File: src/rtl/fp_add_pipe.sv
// rtl/fp_add_pipe.sv - pipelined float add/sub (capture, align, add, normalise/round)
// Define FP_ADD_FLAGS_EN to add the flags[2:0] = {overflow, underflow, inexact} output.

module fp_add_pipe #(
    parameter int EXP_W = 8,
    parameter int MAN_W = 23
) (
    input  logic                 clk,
    input  logic                 rst_n,
    input  logic                 in_valid,
    output logic                 in_ready,
    input  logic [EXP_W+MAN_W:0] a,
    input  logic [EXP_W+MAN_W:0] b,
    input  logic                 op,
    output logic                 out_valid,
    input  logic                 out_ready,
`ifdef FP_ADD_FLAGS_EN
    output logic [2:0]           flags,
`endif
    output logic [EXP_W+MAN_W:0] sum
);

    localparam int N   = 1 + EXP_W + MAN_W;
    localparam int SW  = MAN_W + 4;
    localparam int AW  = MAN_W + 5;
    localparam int SAT = MAN_W + 3;
    localparam int SHW = $clog2(SAT + 1);
    localparam int LZW = $clog2(SW + 1);
    localparam int EW  = ((EXP_W > LZW) ? EXP_W : LZW) + 2;
    localparam logic [EW-1:0] EMAX = EW'((1 << EXP_W) - 1);

    typedef enum logic [1:0] {TAG_NUM, TAG_ZERO, TAG_INF, TAG_NAN} tag_t;

    logic          cap_valid_q;
    logic [N-1:0]  cap_a_q, cap_b_q;

    logic          s1_valid_q;
    tag_t          s1_tag_q;
    logic          s1_sign_q, s1_sub_q;
    logic [EXP_W-1:0] s1_exp_q;
    logic [SW-1:0] s1_x_q, s1_y_q;

    logic          s2_valid_q;
    tag_t          s2_tag_q;
    logic          s2_sign_q;
    logic [EXP_W-1:0] s2_exp_q;
    logic [AW-1:0] s2_sum_q;

    logic          out_valid_q;
    logic [N-1:0]  sum_q;

    logic en;
    assign en        = out_ready | ~out_valid_q;
    assign in_ready  = en;
    assign out_valid = out_valid_q;
    assign sum       = sum_q;

    // ---------------- S1: classify, swap, align ----------------
    logic             sa, sb;
    logic [EXP_W-1:0] ea, eb;
    logic [MAN_W-1:0] ma, mb, ma_f, mb_f;
    logic             a_zero, b_zero, a_nan, b_nan, a_inf, b_inf, b_gt;
    assign {sa, ea, ma} = cap_a_q;
    assign {sb, eb, mb} = cap_b_q;
    assign a_zero = (ea == '0);
    assign b_zero = (eb == '0);
    assign a_nan  = (&ea) & (|ma);
    assign b_nan  = (&eb) & (|mb);
    assign a_inf  = (&ea) & ~(|ma);
    assign b_inf  = (&eb) & ~(|mb);
    assign ma_f   = a_zero ? '0 : ma;
    assign mb_f   = b_zero ? '0 : mb;
    assign b_gt   = {eb, mb_f} > {ea, ma_f};

    logic             x_sign, y_sign;
    logic [EXP_W-1:0] x_exp, y_exp, diff;
    logic [SW-1:0]    x_sig, y_sig, y_shr, y_al;
    logic [SHW-1:0]   sh;
    logic             lost;
    tag_t             tag_d;
    logic             s1_sign_d;

    always_comb begin
        x_sign = b_gt ? sb : sa;
        y_sign = b_gt ? sa : sb;
        x_exp  = b_gt ? eb : ea;
        y_exp  = b_gt ? ea : eb;
        x_sig  = b_gt ? {~b_zero, mb_f, 3'b000} : {~a_zero, ma_f, 3'b000};
        y_sig  = b_gt ? {~a_zero, ma_f, 3'b000} : {~b_zero, mb_f, 3'b000};
        diff   = x_exp - y_exp;
        sh     = (int'(diff) > SAT) ? SHW'(SAT) : SHW'(diff);
        y_shr  = y_sig >> sh;
        // Everything pushed below the sticky position still counts as inexact.
        lost   = |(y_sig & ~({SW{1'b1}} << sh));
        y_al   = {y_shr[SW-1:1], y_shr[0] | lost};

        tag_d     = TAG_NUM;
        s1_sign_d = x_sign;
        if (a_nan || b_nan) begin
            tag_d = TAG_NAN;
        end else if (a_inf && b_inf) begin
            tag_d     = (sa != sb) ? TAG_NAN : TAG_INF;
            s1_sign_d = sa;
        end else if (a_inf) begin
            tag_d     = TAG_INF;
            s1_sign_d = sa;
        end else if (b_inf) begin
            tag_d     = TAG_INF;
            s1_sign_d = sb;
        end else if (a_zero && b_zero) begin
            tag_d     = TAG_ZERO;
            s1_sign_d = sa & sb;
        end
    end

    // ---------------- S2: effective add / subtract ----------------
    logic [AW-1:0] s2_sum_d;
    assign s2_sum_d = s1_sub_q ? ({1'b0, s1_x_q} - {1'b0, s1_y_q})
                               : ({1'b0, s1_x_q} + {1'b0, s1_y_q});

    // ---------------- S3: normalise, round, pack ----------------
    function automatic logic [LZW-1:0] lzc(input logic [SW-1:0] v);
        logic [LZW-1:0] c;
        c = LZW'(SW);
        for (int i = 0; i < SW; i++) begin
            if (v[i]) c = LZW'(SW - 1 - i);
        end
        return c;
    endfunction

    logic             carry, g, r, st, rnd_up, ovf, unf, res_zero;
    logic [LZW-1:0]   lz;
    logic [SW-1:0]    norm;
    logic [EW-1:0]    e_n, e_r;
    logic [MAN_W+1:0] man_r;
    logic [MAN_W-1:0] mant;
    logic [N-1:0]     sum_d;

    always_comb begin
        carry    = s2_sum_q[AW-1];
        lz       = lzc(s2_sum_q[SW-1:0]);
        res_zero = (s2_sum_q == '0);
        if (carry) begin
            norm = {s2_sum_q[AW-1:2], |s2_sum_q[1:0]};
            e_n  = EW'(s2_exp_q) + EW'(1);
        end else begin
            norm = s2_sum_q[SW-1:0] << lz;
            e_n  = EW'(s2_exp_q) - EW'(lz);
        end
        g      = norm[2];
        r      = norm[1];
        st     = norm[0];
        rnd_up = g & (norm[3] | r | st);
        man_r  = {1'b0, norm[SW-1:3]} + (MAN_W+2)'(rnd_up);
        if (man_r[MAN_W+1]) begin
            mant = man_r[MAN_W:1];
            e_r  = e_n + EW'(1);
        end else begin
            mant = man_r[MAN_W-1:0];
            e_r  = e_n;
        end
        // e_r is two's complement; the top bit marks a negative exponent.
        ovf = ~e_r[EW-1] & (e_r >= EMAX);
        unf = e_r[EW-1] | (e_r == '0);

        case (s2_tag_q)
            TAG_NAN:  sum_d = {1'b0, {EXP_W{1'b1}}, 1'b1, {(MAN_W-1){1'b0}}};
            TAG_INF:  sum_d = {s2_sign_q, {EXP_W{1'b1}}, {MAN_W{1'b0}}};
            TAG_ZERO: sum_d = {s2_sign_q, {(N-1){1'b0}}};
            default: begin
                if (res_zero)  sum_d = '0;
                else if (ovf)  sum_d = {s2_sign_q, {EXP_W{1'b1}}, {MAN_W{1'b0}}};
                else if (unf)  sum_d = {s2_sign_q, {(N-1){1'b0}}};
                else           sum_d = {s2_sign_q, e_r[EXP_W-1:0], mant};
            end
        endcase
    end

    always_ff @(posedge clk or negedge rst_n) begin
        if (!rst_n) begin
            cap_valid_q <= 1'b0;
            cap_a_q     <= '0;
            cap_b_q     <= '0;
            s1_valid_q  <= 1'b0;
            s1_tag_q    <= TAG_NUM;
            s1_sign_q   <= 1'b0;
            s1_sub_q    <= 1'b0;
            s1_exp_q    <= '0;
            s1_x_q      <= '0;
            s1_y_q      <= '0;
            s2_valid_q  <= 1'b0;
            s2_tag_q    <= TAG_NUM;
            s2_sign_q   <= 1'b0;
            s2_exp_q    <= '0;
            s2_sum_q    <= '0;
            out_valid_q <= 1'b0;
            sum_q       <= '0;
        end else if (en) begin
            cap_valid_q <= in_valid;
            if (in_valid) begin
                cap_a_q <= a;
                cap_b_q <= {b[N-1] ^ op, b[N-2:0]};
            end
            s1_valid_q <= cap_valid_q;
            if (cap_valid_q) begin
                s1_tag_q  <= tag_d;
                s1_sign_q <= s1_sign_d;
                s1_sub_q  <= x_sign ^ y_sign;
                s1_exp_q  <= x_exp;
                s1_x_q    <= x_sig;
                s1_y_q    <= y_al;
            end
            s2_valid_q <= s1_valid_q;
            if (s1_valid_q) begin
                s2_tag_q  <= s1_tag_q;
                s2_sign_q <= s1_sign_q;
                s2_exp_q  <= s1_exp_q;
                s2_sum_q  <= s2_sum_d;
            end
            out_valid_q <= s2_valid_q;
            if (s2_valid_q) sum_q <= sum_d;
        end
    end

`ifdef FP_ADD_FLAGS_EN
    logic [2:0] flags_d, flags_q;
    always_comb begin
        flags_d = 3'b000;
        if (s2_tag_q == TAG_NUM && !res_zero) begin
            if (ovf)      flags_d = 3'b101;
            else if (unf) flags_d = 3'b011;
            else          flags_d = {2'b00, g | r | st};
        end
    end

    always_ff @(posedge clk or negedge rst_n) begin
        if (!rst_n)                  flags_q <= 3'b000;
        else if (en && s2_valid_q)   flags_q <= flags_d;
    end
    assign flags = flags_q;
`endif

endmodule

File: config.mk
export PLATFORM = ihp-sg13g2
export DESIGN_NAME = fp_add_pipe
export DESIGN_NICKNAME = d
export VERILOG_FILES = /design/src/rtl/fp_add_pipe.sv
export SDC_FILE = /design/constraint.sdc
export NUM_CORES = 1
export LEC_CHECK = 0
export BUFFER_PORTS_ARGS = -buffer_cell sg13g2_buf_4
export CAP_MARGIN = 20
export CORE_MARGIN = 20
export CORE_UTILIZATION = 25
export CTS_CLUSTER_SIZE = 8
export DETAILED_ROUTE_END_ITERATION = 8
export PLACE_DENSITY = 0.38
export SYNTH_ARGS = -nofsm -noshare
export SYNTH_HDL_FRONTEND = slang
export SYNTH_SLANG_ARGS = --single-unit
File: constraint.sdc
create_clock -name clk -period 7.7 [get_ports clk]
set_clock_uncertainty 0.05 [all_clocks]
set_input_delay 1.54 -clock clk [delete_from_list [all_inputs] [get_ports clk]]
set_output_delay 1.54 -clock clk [all_outputs]
set_load 0.02 [all_outputs]
==> results of run 1 <==
## through the flow
step	cells	area (µm²)	worst slack, ps
floorplan	2316	32400	4330
global placement	2270	31900	2870
detailed placement	2270	31900	2820
CTS	2304	33500	2790
global route	2304	33500	2440
finish	2304	33500	2850
## Yosys cell counts
| cell | count |
|---|---|
| mux4_1 | 23 |
| buf_2 | 62 |
| nand3_1 | 59 |
| nor3_1 | 51 |
| buf_1 | 191 |
| o21ai_1 | 280 |
| a21oi_1 | 114 |
| and3_1 | 15 |
| or2_1 | 34 |
| dfrbpq_1 | 202 |
| buf_4 | 50 |
| or4_1 | 13 |
| a22oi_1 | 63 |
| buf_8 | 19 |
| buf_16 | 3 |
| nor2_2 | 5 |
| nor4_1 | 31 |
| a21o_1 | 41 |
| nor4_2 | 7 |
| xnor2_1 | 83 |
| inv_1 | 110 |
| and4_1 | 13 |
| nor2_1 | 142 |
| nor3_2 | 6 |
| nor2b_2 | 1 |
| and2_1 | 37 |
| nand3b_1 | 8 |
| inv_2 | 4 |
| or3_1 | 13 |
| nand2b_1 | 64 |
| nand4_1 | 33 |
| nor2b_1 | 31 |
| a221oi_1 | 66 |
| nand2_1 | 221 |
| mux2_1 | 181 |
| nand2_2 | 4 |
| a21oi_2 | 7 |
| xor2_1 | 29 |
## layer usage
| metal | track usage [%] | up-vias | wire length (µm) |
|---|---|---|---|
| Metal5 | 0 | - | 12 |
| Metal4 | 0.144 | 4 | 3050 |
| Metal3 | 11.5 | 420 | 39900 |
| Metal2 | 16.4 | 7794 | 43000 |
| Metal1 | - | 8131 | - |
## state kept, by name (all words and copies together) (netlist names)
name,cells
s2_sign_q,1
s1_sign_q,1
s2_exp_q,8
s1_x_q,24
s1_sub_q,1
s1_y_q,27
cap_a_q,32
s1_tag_q,2
cap_b_q,32
s1_valid_q,1
s2_sum_q,28
out_valid,1
s1_exp_q,8
cap_valid_q,1
s2_tag_q,2
sum,32
s2_valid_q,1
## worst reg2reg max path, delay by kind of cell, from the launching register on
kind            cells  stage delay (ps)
compound gates      8             1360
simple gates        6             1400
flops               1              260
mux                 3              540
buf+inv             5             1110
## worst paths after layout
kind | startpoint | endpoint | slack [ps] | cells past startpoint
worst max register to register | cap_a_q[28]$_DFFE_PN0P_ | s1_y_q[3]$_DFFE_PN0P_ | 2850 | 22
worst min-delay path | sum[9]$_DFFE_PN0P_ | sum[9]$_DFFE_PN0P_ | 230 | 2
worst max-delay path | cap_a_q[28]$_DFFE_PN0P_ | s1_y_q[3]$_DFFE_PN0P_ | 2850 | 22
worst min register to register | sum[9]$_DFFE_PN0P_ | sum[9]$_DFFE_PN0P_ | 230 | 2
min in group asynchronous | rst_n | s1_x_q[24]$_DFFE_PN0P_ | 1460 | 1
max in group asynchronous | rst_n | cap_a_q[28]$_DFFE_PN0P_ | 4780 | 7
## cells by family (layout without fill, tap and decap cells)
group / after synthesis / count (layout) / share of synthesized area, %
compound gates: 571 / 571 / 18.0
xor+xnor: 112 / 112 / 5.01
buf+inv: 439 / 427 / 12.0
flops: 202 / 202 / 30.5
mux: 204 / 204 / 12.8
simple gates: 788 / 788 / 21.7
## final cells by class
class | count | area [µm²]
Clock buffer | 34 | 1540
Fill cell | 8902 | 94400
Timing Repair Buffer | 279 | 2770
Multi-Input combinational cell | 1675 | 18700
Sequential cell | 202 | 9900
Inverter | 114 | 628
==> results.yml, run 1 <==
critical_path:
  crit_path_cell_trace: "or4_1, or2_1, buf_1, buf_1, a21oi_1, nor4_2, a221oi_1, o21ai_1, a21o_1, a21o_1, nand3_1, a221oi_1, nor2_2, nor3_2, buf_1, buf_1, buf_1, mux2_1, mux2_1, mux2_1, a221oi_1, o21ai_1"
  critical_path_class: "flip-flop to flip-flop"
  crit_family: "simple AND/OR/NAND/NOR gates"
  worstSetupStartpointType: "flip-flop"
  crit_arrival_ps: 4940
  max_stage_delay_ps: 400
  cp_max_fo: 8
  cp_common_cell: "buf_1"
  critPathBufInv: 5
  crit_slowest_cell: "a221oi_1"
  end_kind: "flip-flop"
  cp_data_required_time_ps: 7790
routing:
  ant_nets: 0
  num_vias: 16300
  drt-total-wl_um: 86000
  wl_per_cell_um: 37.3
  drtIter0Drc: 837
  drt_pass1_iterations: 5
  vias_per_cell: 7.10
  drcViolationCount: 0
logic_synthesis:
  yosysTopAreaCellShare_pct: 30.5
  synth-warning-count: 1
  synth.cell_area_um2: 32400
  synth_cell_types: 38
  synth.area.top_cells: "dfrbpq_1 31%, mux2_1 10%, o21ai_1 7.8%"
  ys_seq_elements: 202
  synth_nets: 2385
  yosysTopAreaCell: "dfrbpq_1"
  avgSynthCellArea_um2: 14.0
  syn_inst: 2316
  ys_seq_area_share_pct: 30.5
layout:
  post-route-util_pct: 26.2
  finish.net_count: 2372
  final_cell_mix: "280 x o21ai_1, 221 x nand2_1, 202 x dfrbpq_1"
  drive_gt1_share_pct: 7.42
  antenna_cells: 0
  areaGrowthSynthToFinish_pct: 3.24
  final_common_cell: "o21ai_1"
clock_tree:
  clkTransAtPathRegs_ps: 30
  ctsHtreeMaxLevel: 2
  postCtsSetupBuffers: 0
  cts_resized: 0
  cts-buffers-inserted: 31
  clock_latency_ps: 270
  cts_root_buffer: "buf_16"
  clockBufferDepth: 3
  cts_hold_buffers: 0
  cts.sinks: 202
  cts_tree: "done"
timing:
  finalSetupViolCount: 0
  slew_viol_final: 0
  worstMarginPinSlew_ps: 764
  rsz0062_at_grt: "no"
  min_period_ps: 4850
  finalSetupTns_ps: 0
  max_freq_mhz: 206
  fanout_violations: 0
  fin_crit_sh_pct: 63.0
  slew_headroom_pct: 69.5
  hold_viol: 0
  hold_ws_ps: 233
placed_design:
  port_buffers: 102
  dp_hpwl_um: 71300
  gp_congestion: 0.508
floorplan:
  start_util_pct: 25.4
  die_width_um: 400
  io_pins: 103
  taps: 0
  core_um2: 128000
  num_rows: 94
  die_h_um: 400
  die_area_um2: 160000
global_route:
  grt_antenna_before_repair: 2
  grt_pass1_vias: 16900
  grt_pass1_wl_um: 128000
  track_usage_pct: 6.90
  grt_max_degree: 9
  overflow: 0
run:
  maxCapViolations: 0
worst_hold_path:
  hold_path_class: "flip-flop to flip-flop"
outcome:
  status: "finished clean"
Power of run 1 is left out: the tool's default activity adds up to more than one toggle a clock period on the data nets, which glitch-free logic cannot reach.
==> run 2: changes to the inputs <==
Clock period 7.7 ns to 4.6 ns, I/O delays scaled along.
==> run 2 against run 1 <==
Compared with the run above:
- cell area up 0.63%
- cell count increased by 1.0%
- register-to-register slack got worse by 2500 ps
- count of clock-buffer cells in the layout unchanged
- worst hold slack lost 0.98 ps
- worst setup slack got worse by 2500 ps
- non-clock buffer count increased by 24
- sequential share of layout area decreased by 0.18 points
- flip-flop and latch count unchanged
- critical path type unchanged
- highest routed layer is now Metal4
==> results.yml, run 2 (synthesized netlist as in run 1, its figures left out) <==
routing:
  drt-metal2-wl_um: 44600
  drt-total-wl_um: 87700
  drt_pass1_iterations: 4
  num_vias: 16500
  routed.top_layer: "Metal4"
  drtIter0Drc: 925
  drcViolationCount: 0
  ant_nets: 0
  wl_per_cell_um: 37.7
  vias_per_cell: 7.09
  wl_metal3_um: 39700
  wl_metal4_um: 3390
global_route:
  grt_pass1_wl_um: 131000
  grt_max_degree: 9
  grt_pass1_vias: 17000
  track_usage_pct: 7.05
  overflow: 0
  grt_antenna_before_repair: 1
critical_path:
  crit_path_end: "sum[16]$_DFFE_PN0P_"
  r2r_setup_slack_ps: 360
  cp_max_fo: 8
  end_kind: "flip-flop"
  r2r-start: "s2_sum_q[5]$_DFFE_PN0P_"
  crit_arrival_ps: 4320
  worstSetupStartpointType: "flip-flop"
  reg2reg_to: "sum[16]$_DFFE_PN0P_"
  cp_data_required_time_ps: 4680
  startpoint: "s2_sum_q[5]$_DFFE_PN0P_"
  rr_worst_depth: 19
  critical_path_class: "flip-flop to flip-flop"
floorplan:
  start_util_pct: 25.4
  num_rows: 94
  die_area_um2: 160000
  taps: 0
  die_width_um: 400
  io_pins: 103
  core_um2: 128000
  die_h_um: 400
layout:
  antenna_cells: 0
  drive_gt1_share_pct: 7.73
  areaGrowthSynthToFinish_pct: 3.89
  finish.net_count: 2396
  final_common_cell: "o21ai_1"
  final_cell_mix: "280 x o21ai_1, 221 x nand2_1, 202 x dfrbpq_1"
clock_tree:
  ctsHtreeMaxLevel: 2
  postCtsSetupBuffers: 0
  clkTransAtPathRegs_ps: 30
  cts_resized: 0
  cts_root_buffer: "buf_16"
  clock_latency_ps: 270
  clockBufferDepth: 3
  cts_tree: "done"
  cts-buffers-inserted: 31
  cts.sinks: 202
  cts_hold_buffers: 0
timing:
  max_freq_mhz: 236
  min_period_ps: 4240
  finalSetupViolCount: 0
  worstMarginPinSlew_ps: 629
  slew_headroom_pct: 74.9
  hold_viol: 0
  rsz0062_at_grt: "no"
  slew_viol_final: 0
  fanout_violations: 0
  fin_crit_sh_pct: 92.2
  finalSetupTns_ps: 0
worst_hold_path:
  hold_path_class: "flip-flop to flip-flop"
placed_design:
  port_buffers: 102
  dp_hpwl_um: 72800
  gp_congestion: 0.502
outcome:
  status: "finished clean"
run:
  maxCapViolations: 0
## run 2: cell count changes in the layout (fill, tap and decap cells not counted)
cell,change
buf_8,+1
buf_1,+15
buf_2,+7
buf_4,+1
## run 2: worst min-delay path by stage
stage | startpoint | to | slack [ps] | cells after the start
after CTS | s1_x_q[11]$_DFFE_PN0P_ | s1_x_q[11]$_DFFE_PN0P_ | 240 | 2
final | sum[3]$_DFFE_PN0P_ | sum[3]$_DFFE_PN0P_ | 230 | 2
after global routing | sum[17]$_DFFE_PN0P_ | sum[17]$_DFFE_PN0P_ | 250 | 2
after floorplan | s1_sign_q$_DFFE_PN0P_ | s1_sign_q$_DFFE_PN0P_ | 210 | 2
after global placement | sum[9]$_DFFE_PN0P_ | sum[9]$_DFFE_PN0P_ | 230 | 2
after detailed placement | s1_x_q[11]$_DFFE_PN0P_ | s1_x_q[11]$_DFFE_PN0P_ | 230 | 2
## run 2: cell type report
| type | instances | area [µm²] |
|---|---|---|
| Timing Repair Buffer | 303 | 2980 |
| Inverter | 114 | 628 |
| Multi-Input combinational cell | 1675 | 18700 |
| Fill cell | 8874 | 94200 |
| Sequential cell | 202 | 9900 |
| Clock buffer | 34 | 1540 |
## run 2: layer usage
metal	vias up	global-route usage [%]
Metal1	8185	-
Metal3	408	11.5
Metal4	0	0.139
Metal5	-	0
Metal2	7911	17.2
## run 2: critical path: stages, from the launching register on
cell and delay, ps:
dfrbpq_1 230, or2_1 140, a21oi_1 90, o21ai_1 110
a21oi_1 140, o21ai_1 120, a21o_1 190, a21oi_2 220
buf_1 210, mux2_1 220, o21ai_1 300, a21oi_1 150
a221oi_1 400, and4_1 350, and4_1 280, a21oi_1 120
or4_1 380, buf_8 130, buf_1 150, o21ai_1 120
## run 2: per-stage QoR
step	util [%]	std cells	hold WS, ps	area (µm²)	worst slack, ps
3_5_place_dp	25.1	2293	229	32200	406
2_1_floorplan	-	2316	212	32400	1480
6_report	26.3	2328	232	33700	358
5_1_grt	26.3	2328	246	33700	1.57
4_1_cts	26.3	2327	237	33700	393
3_3_place_gp	25.1	2292	228	32100	527
Power of run 2 is left out for the same reason.
==> run 3: changes to the inputs <==
Settings changed: CTS_BUF_LIST set to sg13g2_buf_2 sg13g2_buf_4 sg13g2_buf_8.
==> run 3 against run 2 <==
Compared with the run above:
- cell count is 0.39% higher
- via count about the same
- die area unchanged
- count of clock-buffer cells in the layout did not move
- register-to-register slack improved by 20 ps
- largest cell class unchanged
==> results.yml, run 3 (synthesized netlist as in run 1, its figures left out) <==
global_route:
  grt_antenna_before_repair: 1
  overflow: 0
  track_usage_pct: 7.02
  grt_max_degree: 9
  grt_pass1_wl_um: 130000
  grt_pass1_vias: 17000
routing:
  drcViolationCount: 0
  num_vias: 16500
  drtIter0Drc: 923
  drt_pass1_iterations: 4
  wl_per_cell_um: 37.4
  vias_per_cell: 7.06
  drt-total-wl_um: 87500
  ant_nets: 0
clock_tree:
  cts_tree: "done"
  cts-buffers-inserted: 32
  clock_latency_ps: 310
  cts.sinks: 202
  clockBufferDepth: 3
  ctsHtreeMaxLevel: 2
  cts_root_buffer: "buf_8"
  clkTransAtPathRegs_ps: 40
run:
  maxCapViolations: 0
layout:
  layout.cells.non_filler: 2337
  multiInputGateArea_um2: 18700
  seqCellArea_um2: 9900
  nFillCells: 8934
  antenna_cells: 0
  final_cell_mix: "280 x o21ai_1, 221 x nand2_1, 202 x dfrbpq_1"
  areaGrowthSynthToFinish_pct: 1.80
  drive_gt1_share_pct: 7.83
  final_common_cell: "o21ai_1"
  finish.net_count: 2400
timing:
  hold_ws_ps: 235
  worstMarginPinSlew_ps: 624
  finalSetupTns_ps: 0
  slew_viol_final: 0
  max_freq_mhz: 237
  slew_headroom_pct: 75.1
  finalSetupViolCount: 0
  hold_viol: 0
  min_period_ps: 4220
  fin_ws_ps: 383
  fanout_violations: 0
  fin_crit_sh_pct: 91.7
  rsz0062_at_grt: "no"
placed_design:
  gp_congestion: 0.502
  dp_hpwl_um: 72800
  pre_cts_ws_ps: 406
  port_buffers: 102
  placed_cells: 2293
floorplan:
  start_util_pct: 25.4
  taps: 0
  die_width_um: 400
  die_area_um2: 160000
  core_um2: 128000
  io_pins: 103
  die_h_um: 400
  num_rows: 94
critical_path:
  rr_worst_depth: 19
  critPathBufInv: 3
  r2r_setup_slack_ps: 380
  cp_data_required_time_ps: 4720
  max_stage_delay_ps: 400
  crit_path_cell_trace: "or2_1, a21oi_1, o21ai_1, a21oi_1, o21ai_1, a21o_1, a21oi_2, buf_1, mux2_1, o21ai_1, a21oi_1, a221oi_1, and4_1, and4_1, a21oi_1, or4_1, buf_8, buf_1, o21ai_1"
  reg2reg_to: "sum[19]$_DFFE_PN0P_"
  worstSetupStartpointType: "flip-flop"
  cp_max_fo: 8
  r2r-start: "s2_sum_q[2]$_DFFE_PN0P_"
  crit_arrival_ps: 4340
  critical_path_class: "flip-flop to flip-flop"
  end_kind: "flip-flop"
  crit_slowest_cell: "a221oi_1"
  crit_family: "compound AO/OA/AOI/OAI gates"
worst_hold_path:
  hold_path_class: "flip-flop to flip-flop"
  holdCritStartpoint: "sum[10]$_DFFE_PN0P_"
  min_path_cells: 2
  min_to: "sum[10]$_DFFE_PN0P_"
outcome:
  status: "finished clean"
## run 3: cell types whose count changed in the layout (fill, tap and decap cells not counted), sizes merged
cell | before | now
buf | 337 | 340
inv | 114 | 120
## run 3: through the flow
stage          utilization (%)  cell area (µm²)
2_1_floorplan                -            32400
3_3_place_gp              25.1            32100
3_5_place_dp              25.1            32200
4_1_cts                   25.8            33000
5_1_grt                   25.8            33000
6_report                  25.8            33000
## run 3: area by class of cell
cell class	count	area share, %
sequential	202	30.0
multi-input combinational	1675	56.5
clock inverter	6	0.126
timing repair buffer	306	9.08
inverter	114	1.90
clock buffer	34	2.43
## run 3: routing by layer
layer,share of wire [%],routed length (µm),vias up,global-route usage (%)
Metal1,-,-,8203,-
Metal2,51,44900,7879,17.1
Metal3,45,39500,411,11.4
Metal4,3.5,3070,4,0.113
Metal5,0.053,46,-,0
## run 3: how the worst max path moves through the flow
| stage | end | slack (ps) | cells past startpoint | startpoint |
|---|---|---|---|---|
| 2_1_floorplan | s1_y_q[3]$_DFFE_PN0P_ | 1480 | 25 | cap_b_q[30]$_DFFE_PN0P_ |
| 3_3_place_gp | s1_y_q[0]$_DFFE_PN0P_ | 530 | 21 | cap_b_q[27]$_DFFE_PN0P_ |
| 3_5_place_dp | sum[16]$_DFFE_PN0P_ | 410 | 18 | s2_sum_q[10]$_DFFE_PN0P_ |
| 4_1_cts | sum[16]$_DFFE_PN0P_ | 400 | 18 | s2_sum_q[10]$_DFFE_PN0P_ |
| 5_1_grt | s1_y_q[5]$_DFFE_PN0P_ | 50 | 20 | cap_a_q[28]$_DFFE_PN0P_ |
| 6_report | sum[19]$_DFFE_PN0P_ | 380 | 19 | s2_sum_q[2]$_DFFE_PN0P_ |
## run 3: worst register-to-register path: cells and delay by family (launching register included)
| family | cells | stage delay [ps] |
|---|---|---|
| flip-flops | 1 | 240 |
| buffers and inverters | 3 | 490 |
| AO/OA/AOI/OAI | 11 | 1950 |
| multiplexers | 1 | 220 |
| AND/OR/NAND/NOR | 4 | 1130 |
## run 3: timing repair
action / 4_1_cts / 5_1_grt
hold buffers: 0 / 0
hold endpoints to repair: 0 / 0
resized for setup: 0 / 0
setup buffers: 0 / 4
endpoints found under the setup margin: 0 / 6
Power of run 3 is left out for the same reason.
